**src/rtl/monopix_bridge_pkg.sv**
```systemverilog
// Shared types and helpers for the MONOPIX arbiter-to-readout-FIFO bridge.
package monopix_bridge_pkg;

  typedef enum logic [1:0] {IDLE, STREAM, HOLD, DRAIN} state_t;

  // Word identifiers carried in the top nibble of each arbiter word
  localparam logic [3:0] ID_TS  = 4'h4;
  localparam logic [3:0] ID_INJ = 4'h5;
  localparam logic [3:0] ID_MON = 4'h6;
  localparam logic [3:0] ID_TLU = 4'h7;
  localparam int         ID_MSB = 31;
  localparam int         ID_LSB = 28;

  function automatic logic [31:0] sat_inc32(input logic [31:0] v);
    return (v == 32'hFFFF_FFFF) ? v : v + 32'd1;
  endfunction

  function automatic logic [15:0] sat_inc16(input logic [15:0] v);
    return (v == 16'hFFFF) ? v : v + 16'd1;
  endfunction

endpackage

```
**src/rtl/bridge_sfifo.sv**
```systemverilog
// Synchronous first-word-fall-through buffer. The head is read straight
// from the array at the read pointer; a push into an empty buffer becomes
// visible on the next cycle (no bypass path).
module bridge_sfifo #(
  parameter  int DEPTH = 64,
  parameter  int WIDTH = 32,
  localparam int AW    = $clog2(DEPTH)
) (
  input  logic             i_clk,
  input  logic             i_rst_n,
  input  logic             i_push,
  input  logic [WIDTH-1:0] i_din,
  input  logic             i_pop,
  output logic [WIDTH-1:0] o_head,
  output logic             o_empty,
  output logic             o_full,
  output logic [AW:0]      o_fill
);

  localparam logic [AW:0] FULL_LVL = (AW+1)'(DEPTH);

  logic [WIDTH-1:0] r_mem [DEPTH];
  logic [AW-1:0]    r_wr;
  logic [AW-1:0]    r_rd;
  logic [AW:0]      r_fill;
  logic             w_push;
  logic             w_pop;

  assign o_empty = (r_fill == '0);
  assign o_full  = (r_fill == FULL_LVL);
  assign o_fill  = r_fill;
  assign o_head  = r_mem[r_rd];
  // A push into a full buffer is dropped rather than corrupting the head
  assign w_push  = i_push && !o_full;
  assign w_pop   = i_pop && !o_empty;

  // Storage array, no reset: contents are qualified by r_fill
  always_ff @(posedge i_clk)
    if (w_push) r_mem[r_wr] <= i_din;

  // Pointers wrap modulo DEPTH; occupancy tracked separately in AW+1 bits
  always_ff @(posedge i_clk or negedge i_rst_n)
    if (!i_rst_n) begin
      r_wr   <= '0;
      r_rd   <= '0;
      r_fill <= '0;
    end else begin
      if (w_push) r_wr <= r_wr + 1'b1;
      if (w_pop)  r_rd <= r_rd + 1'b1;
      case ({w_push, w_pop})
        2'b10:   r_fill <= r_fill + 1'b1;
        2'b01:   r_fill <= r_fill - 1'b1;
        default: r_fill <= r_fill;
      endcase
    end

  a_no_overflow: assert property (@(posedge i_clk) disable iff (!i_rst_n)
    !(i_push && o_full));

endmodule

```
**src/rtl/monopix_arb_fifo_bridge.sv**
```systemverilog
// Elastic stage between the MONOPIX arbiter and the SiTCP/USB readout FIFO.
// Optional per-identifier word counters are built when
// MONOPIX_BRIDGE_STATS_EN is defined.
module monopix_arb_fifo_bridge
  import monopix_bridge_pkg::*;
#(
  parameter  int DEPTH        = 64,
  parameter  int READY_MARGIN = 2,
  localparam int AW           = $clog2(DEPTH)
) (
  input  logic        BUS_CLK,
  input  logic        BUS_RST_N,
  input  logic        ENABLE,
  input  logic        CNT_CLR,
  input  logic        ARB_WRITE_IN,
  input  logic [31:0] ARB_DATA_IN,
  output logic        ARB_READY_OUT,
  input  logic        FIFO_FULL,
  input  logic        FIFO_NEAR_FULL,
  output logic        FIFO_WRITE,
  output logic [31:0] FIFO_DATA,
  output logic [AW:0] FILL,
  output logic [AW:0] MAX_FILL,
  output logic [31:0] WORD_CNT,
  output logic [15:0] STALL_CNT,
`ifdef MONOPIX_BRIDGE_STATS_EN
  output logic [15:0] ID_CNT_TS,
  output logic [15:0] ID_CNT_INJ,
  output logic [15:0] ID_CNT_MON,
  output logic [15:0] ID_CNT_TLU,
  output logic [15:0] ID_CNT_OTHER,
`endif
  output logic        DRAINED
);

  // Ready drops early enough that the word already in flight still fits
  localparam logic [AW:0] READY_LIM = (AW+1)'(DEPTH - READY_MARGIN - 1);

  state_t      r_state;
  logic        r_ready;
  logic        r_drained;
  logic [AW:0] r_max_fill;
  logic [31:0] r_word_cnt;
  logic [15:0] r_stall_cnt;

  logic [31:0] w_head;
  logic        w_empty;
  logic        w_full;
  logic [AW:0] w_fill;
  logic [AW:0] w_fill_nx;
  logic        w_empty_nx;
  logic        w_push;
  logic        w_pop;

  assign w_push     = ARB_WRITE_IN && r_ready;
  assign w_pop      = (r_state == STREAM || r_state == DRAIN) && !w_empty && !FIFO_FULL;
  assign w_empty_nx = (w_fill_nx == '0);

  assign ARB_READY_OUT = r_ready;
  assign FIFO_WRITE    = w_pop;
  assign FIFO_DATA     = w_empty ? 32'd0 : w_head;
  assign FILL          = w_fill;
  assign MAX_FILL      = r_max_fill;
  assign WORD_CNT      = r_word_cnt;
  assign STALL_CNT     = r_stall_cnt;
  assign DRAINED       = r_drained;

  bridge_sfifo #(.DEPTH(DEPTH), .WIDTH(32)) u_buf (
    .i_clk   (BUS_CLK),
    .i_rst_n (BUS_RST_N),
    .i_push  (w_push),
    .i_din   (ARB_DATA_IN),
    .i_pop   (w_pop),
    .o_head  (w_head),
    .o_empty (w_empty),
    .o_full  (w_full),
    .o_fill  (w_fill)
  );

  // Occupancy after this cycle's push/pop, used for ready and state decisions
  always_comb begin
    w_fill_nx = w_fill;
    if (w_push && !w_pop)      w_fill_nx = w_fill + 1'b1;
    else if (w_pop && !w_push) w_fill_nx = w_fill - 1'b1;
  end

  // Flow-control FSM with registered ready and drained flags.
  // Decisions look at next-cycle occupancy so a freshly accepted word is
  // streamed on the very next cycle.
  always_ff @(posedge BUS_CLK or negedge BUS_RST_N)
    if (!BUS_RST_N) begin
      r_state   <= IDLE;
      r_ready   <= 1'b0;
      r_drained <= 1'b1;
    end else begin
      r_ready   <= ENABLE && (w_fill_nx <= READY_LIM);
      r_drained <= !ENABLE && w_empty_nx;
      case (r_state)
        IDLE:
          if (!ENABLE)          r_state <= DRAIN;
          else if (!w_empty_nx) r_state <= FIFO_NEAR_FULL ? HOLD : STREAM;
        STREAM:
          if (FIFO_NEAR_FULL)   r_state <= HOLD;
          else if (!ENABLE)     r_state <= DRAIN;
          else if (w_empty_nx)  r_state <= IDLE;
        HOLD:
          if (!FIFO_NEAR_FULL) begin
            if (!ENABLE)         r_state <= DRAIN;
            else if (w_empty_nx) r_state <= IDLE;
            else                 r_state <= STREAM;
          end
        DRAIN:
          if (FIFO_NEAR_FULL)            r_state <= HOLD;
          else if (ENABLE && w_empty_nx) r_state <= IDLE;
        default: r_state <= IDLE;
      endcase
    end

  // Run-monitoring counters; a clear overrides any same-cycle increment
  always_ff @(posedge BUS_CLK or negedge BUS_RST_N)
    if (!BUS_RST_N) begin
      r_word_cnt  <= '0;
      r_stall_cnt <= '0;
      r_max_fill  <= '0;
    end else if (CNT_CLR) begin
      r_word_cnt  <= '0;
      r_stall_cnt <= '0;
      r_max_fill  <= '0;
    end else begin
      if (w_push)                      r_word_cnt  <= sat_inc32(r_word_cnt);
      if (r_state == HOLD && !w_empty) r_stall_cnt <= sat_inc16(r_stall_cnt);
      if (w_fill > r_max_fill)         r_max_fill  <= w_fill;
    end

  a_no_write_at_full: assert property (@(posedge BUS_CLK) disable iff (!BUS_RST_N)
    !(w_push && w_full));

`ifdef MONOPIX_BRIDGE_STATS_EN
  logic [15:0] r_id_ts;
  logic [15:0] r_id_inj;
  logic [15:0] r_id_mon;
  logic [15:0] r_id_tlu;
  logic [15:0] r_id_other;
  logic [3:0]  w_id;

  assign w_id         = ARB_DATA_IN[ID_MSB:ID_LSB];
  assign ID_CNT_TS    = r_id_ts;
  assign ID_CNT_INJ   = r_id_inj;
  assign ID_CNT_MON   = r_id_mon;
  assign ID_CNT_TLU   = r_id_tlu;
  assign ID_CNT_OTHER = r_id_other;

  // Per-identifier tallies of accepted words
  always_ff @(posedge BUS_CLK or negedge BUS_RST_N)
    if (!BUS_RST_N || CNT_CLR) begin
      r_id_ts    <= '0;
      r_id_inj   <= '0;
      r_id_mon   <= '0;
      r_id_tlu   <= '0;
      r_id_other <= '0;
    end else if (w_push) begin
      case (w_id)
        ID_TS:   r_id_ts    <= sat_inc16(r_id_ts);
        ID_INJ:  r_id_inj   <= sat_inc16(r_id_inj);
        ID_MON:  r_id_mon   <= sat_inc16(r_id_mon);
        ID_TLU:  r_id_tlu   <= sat_inc16(r_id_tlu);
        default: r_id_other <= sat_inc16(r_id_other);
      endcase
    end
`endif

endmodule

```
**config.mk**
```make
export PLATFORM = asap7
export DESIGN_NAME = monopix_arb_fifo_bridge
export DESIGN_NICKNAME = d
export VERILOG_FILES = /design/src/rtl/monopix_bridge_pkg.sv /design/src/rtl/bridge_sfifo.sv /design/src/rtl/monopix_arb_fifo_bridge.sv
export SDC_FILE = /design/constraint.sdc
export NUM_CORES = 2
export LEC_CHECK = 0
export BUFFER_PORTS_ARGS = -buffer_cell BUFx3_ASAP7_75t_R
export CAP_MARGIN = 15
export CORE_MARGIN = 3
export CORE_UTILIZATION = 45
export CORNER = TC
export DETAILED_ROUTE_END_ITERATION = 12
export HOLD_SLACK_MARGIN = 3.0
export PLACE_DENSITY = 0.72
export REMOVE_ABC_BUFFERS = 1
export SLEW_MARGIN = 0
export SYNTH_ARGS = -nofsm -noshare
export SYNTH_HDL_FRONTEND = slang
export SYNTH_SLANG_ARGS = --single-unit
export TNS_END_PERCENT = 5
```
**constraint.sdc**
```tcl
# times in ps, capacitances in fF
create_clock -name BUS_CLK -period 520 [get_ports BUS_CLK]
set_clock_uncertainty 15 [all_clocks]
set_input_delay 104 -clock BUS_CLK [delete_from_list [all_inputs] [get_ports BUS_CLK]]
set_output_delay 104 -clock BUS_CLK [all_outputs]
set_load 2 [all_outputs]
```
==> metrics.md <==
| Metric | Value |
|---|---|
| Result of the run | complete, but fails checks |
| Violated checks | slew limit, setup timing |
| DR pass1 iterations | 7 |
| Synth Area per Inst | between 0.1 and 0.15 um^2 |
| Cell depth of the worst flop-to-flop path | 10 |
| Final-layout setup total negative slack | -4212 ps |
| Global-route usage over all layers | 10.8% |
| Overflow left after global routing | 0 |
| Synthesized-area fraction occupied by adder cells | less than 1% |
| Synthesized instance count | roughly 12000 |
| # H-tree levels | 3 |
| Worst skew pair latency | 118 ps |
| Total number of placement rows | 210 |
| Weighted congestion reported at the end of routability-driven placement | 0.590 |
| Endpoint type of the worst setup path | primary output |
| Total number of clock tree sinks | approximately 2100 |
| Final worst setup slack | -169 ps |
| Max transition margin | -0.738% |
| Main synth FF type | DFFHQNx1_ASAP7_75t_R |
| Die outline width | 63.1 um |
| Clock tree from TritonCTS | built |
| Number of nets with antenna violations after detailed routing | 0 |
| Unrepaired setup endpoints after global routing | yes |
| Clock transition at path regs | 17 ps |
| Portion of the clock cycle consumed by the worst path in the final layout | 132% |
| Starting density of the core | 45.4% |
| Layout cell share with drive strength beyond 1 | 25.7% |
| Area of the die | 3980 um^2 |
| Worst vdd rail ir drop | 9.08 mV |
| Crit-path max FO | 63 |
| Compound-gate portion of the synthesized area | 24.4% |
| Number of different library cells in the post-synthesis netlist | 46 |
| Total wire length | 37300 um |
| Post-route cell area | 1540 um^2 |
| Hold Fails Final Rpt | 0 |
| Power density relative to cell area | 13600 nW/um^2 |
| Post-DP Area | 1470 um^2 |
| Nets@finish | 11300 |
| Non-filler cells, final | 12000 |
| Area fraction in and, or, nand and nor cells after synthesis | 24.6% |
| Yosys Warn Count | 1 |
| Detailed-route via count | 102000 |
| Max-slew violation count | 14 |
| Flip-flop and latch count after synthesis | ~2100 |
| Xor and xnor area share after synthesis | less than 1% |
| First-pass GRT wire length | between 50000 and 60000 um |
| First DRT Iteration DRCs | 2448 |
| Number of buffers on the longest clock path | 3 |
| Launching point of the worst reg2reg path | u_buf.o_fill[2] |
| Vias per cell | 8.44 |
| Sequential-to-total area share from yosys stat | 42.7% |
| Core area | approximately 3200 um^2 |
| Max-capacitance violation count | 0 |
| Share of the core filled with cells in the final layout | a little under half |
| Via count of the first global-routing pass | 88600 |
| HPWL Detailed | 22800 um |
| Port buffer count | approximately 140 |
| Mean routed wirelength per cell | a little over 3 um |
| Register-to-register path setup slack | 32 ps |
| Cell at the root of the clock tree | BUFx16f_ASAP7_75t_R |
| Post-synthesis async set-or-reset flop share | 3.67% |
| Count of endpoints failing setup in the final report | 32 |
| I/O pin count | between 100 and 150 |
| Post-layout min period | 689 ps |
| Critical register-to-register path endpoint | u_buf.r_mem[61][2] |
| Critical Path Source Type | flop |
| Die outline height | between 60 and 70 um |
| Cell Count Post-Placement | around 12000 |
| Worst Hold Class | primary input to async pin |
| Required time worst endpoint | 401 ps |
| Largest net degree at the start of global routing | 131 |
| Number of diodes added for antenna fixing | 0 |
| Syn Std Cell Area | roughly 1500 um^2 |
| DRC Markers | 0 |
| Classification of the worst setup path | flop to primary output |
| Data arrival, critical path | 570 ps |
| TritonCTS Buffers | 111 |
| Synthesis-to-layout area growth | 4.74% |
| Slew of the pin with the lowest slew margin | 322 ps |
| Static Leak | between 1000 and 1500 nW |
| Maximum operating frequency | 1450 MHz |
| Largest family of logic cells by synthesized area | simple AND/OR/NAND/NOR gates |
-- layer usage --
layer / track usage (%) / vias up / routed length, um
M7: 0 / - / 0
M6: 0 / 0 / 39
M5: 1.64 / 12 / 780
M4: 3.02 / 419 / 5080
M3: 22.3 / 7017 / 18100
M2: 25.1 / 56500 / 13300
M1: - / 37600 / -
-- worst max path at each step --
stage                    endpoint     startpoint
global placement     FIFO_DATA[2]  u_buf.r_rd[1]
detailed placement  FIFO_DATA[30]  u_buf.r_rd[0]
global route        FIFO_DATA[12]  u_buf.r_rd[0]
floorplan           FIFO_DATA[13]  u_buf.r_rd[0]
finish              FIFO_DATA[27]  u_buf.r_rd[0]
CTS                  FIFO_DATA[5]  u_buf.r_rd[0]
-- power breakdown --
part / switching [W] / internal (W) / leakage [nW]
Clock: 0.00178 / 0.00263 / 102
Sequential: 0.000837 / 0.00690 / 453
Combinational: 0.00422 / 0.00454 / 911
-- cell usage in the layout, fill, tap and decap left out, drive strengths merged, types with 2 or more instances in the layout --
master	count
BUF	754
TIEHI	78
NOR2	2101
OR3	457
INV	677
AND4	7
AO21	2538
AND3	363
DFFASRHQN	78
AOI211	2
AND2	503
MAJ	2
OA21	277
OR2	23
OR5	8
AOI21	4
DFFHQN	2048
AO22	3
AO221	2
OA211	572
OR4	13
NAND2	603
NOR3	3
OAI21	242
CKINVDC	7
XNOR2	25
-- per-stage QoR --
stage                     setup slack [ps]  hold slack [ps]  total power, W
after floorplan                     -13893             43.4          0.0128
after detailed placement             -13.7             47.1          0.0165
after global placement               -7.93             44.5          0.0164
after CTS                             -139             4.82          0.0208
after global routing                  -146             15.1          0.0214
final                                 -169             15.5          0.0209
-- cell type report --
cell class | instances | area, um^2
clock buffer | 174 | 60.4
clock inverter | 34 | 5.15
fill | 14800 | 1700
inverter | 650 | 28.8
multi-input combinational | 7755 | 723
sequential | 2126 | 627
tap | 632 | 18.4
tie | 78 | 3.41
timing repair buffer | 580 | 71.7
-- synth_stat cells, types with 5 or more instances --
cell type,number,area share [%]
NOR2x1_ASAP7_75t_R,2064,12
DFFHQNx1_ASAP7_75t_R,2048,41
AO21x1_ASAP7_75t_R,1857,11
BUFx2_ASAP7_75t_R,844,4.2
AO21x2_ASAP7_75t_R,681,4.7
INVx1_ASAP7_75t_R,646,1.9
NAND2x1_ASAP7_75t_R,601,3.6
OA211x2_ASAP7_75t_R,572,4.5
AND2x2_ASAP7_75t_R,503,3.0
OR3x1_ASAP7_75t_R,457,2.7
AND3x1_ASAP7_75t_R,363,2.2
OA21x2_ASAP7_75t_R,277,1.9
OAI21x1_ASAP7_75t_R,242,1.9
BUFx3_ASAP7_75t_R,180,1.1
DFFASRHQNx1_ASAP7_75t_R,78,2.0
BUFx6f_ASAP7_75t_R,48,0.48
NOR2x2_ASAP7_75t_R,37,0.37
BUFx4f_ASAP7_75t_R,25,0.20
XNOR2x2_ASAP7_75t_R,24,0.26
OR2x2_ASAP7_75t_R,23,0.14
OR4x1_ASAP7_75t_R,13,0.090
OR5x1_ASAP7_75t_R,8,0.064
AND4x1_ASAP7_75t_R,7,0.049
BUFx12f_ASAP7_75t_R,7,0.13
BUFx4_ASAP7_75t_R,6,0.042
BUFx5_ASAP7_75t_R,5,0.040
-- flip-flops by register name, summed over array words and instances, names as in the netlist --
| register | flops |
|---|---|
| u_buf.o_fill | 7 |
| u_buf.r_wr | 6 |
| u_buf.r_mem | 2048 |
| MAX_FILL | 7 |
| WORD_CNT | 32 |
| r_state | 2 |
| DRAINED | 1 |
| ARB_READY_OUT | 1 |
| u_buf.r_rd | 6 |
| STALL_CNT | 16 |
-- logic make-up after synthesis --
logic type               Yosys count
AO/OA/AOI/OAI                   3646
XOR/XNOR                          25
adder cells (fa/ha/maj)            2
buffers and inverters           1765
flip-flops                      2126
other                              1
AND/OR/NAND/NOR                 4082
-- what timing repair did --
item | 4_1_cts | 5_1_grt
hold buffers | 9 | 0
hold endpoints to repair | 64 | 0
setup endpoints to repair | 33 | 33
pin swaps | 2 | 9
setup buffers | 2 | 2
resized for setup | 47 | 13
cloned | 0 | 1
-- worst max-delay path, stage by stage, from the launching register on --
cell	delay, ps
DFFASRHQNx1_ASAP7_75t_R	67
BUFx10_ASAP7_75t_R	35
BUFx10_ASAP7_75t_R	37
AND2x2_ASAP7_75t_R	58
AO21x1_ASAP7_75t_R	23
OA21x2_ASAP7_75t_R	25
OAI21x1_ASAP7_75t_R	8
AND3x1_ASAP7_75t_R	26
OR3x1_ASAP7_75t_R	17
AND3x1_ASAP7_75t_R	35
OA21x2_ASAP7_75t_R	30
BUFx3_ASAP7_75t_R	20
No activity file was read; power rests on OpenSTA's default activity.
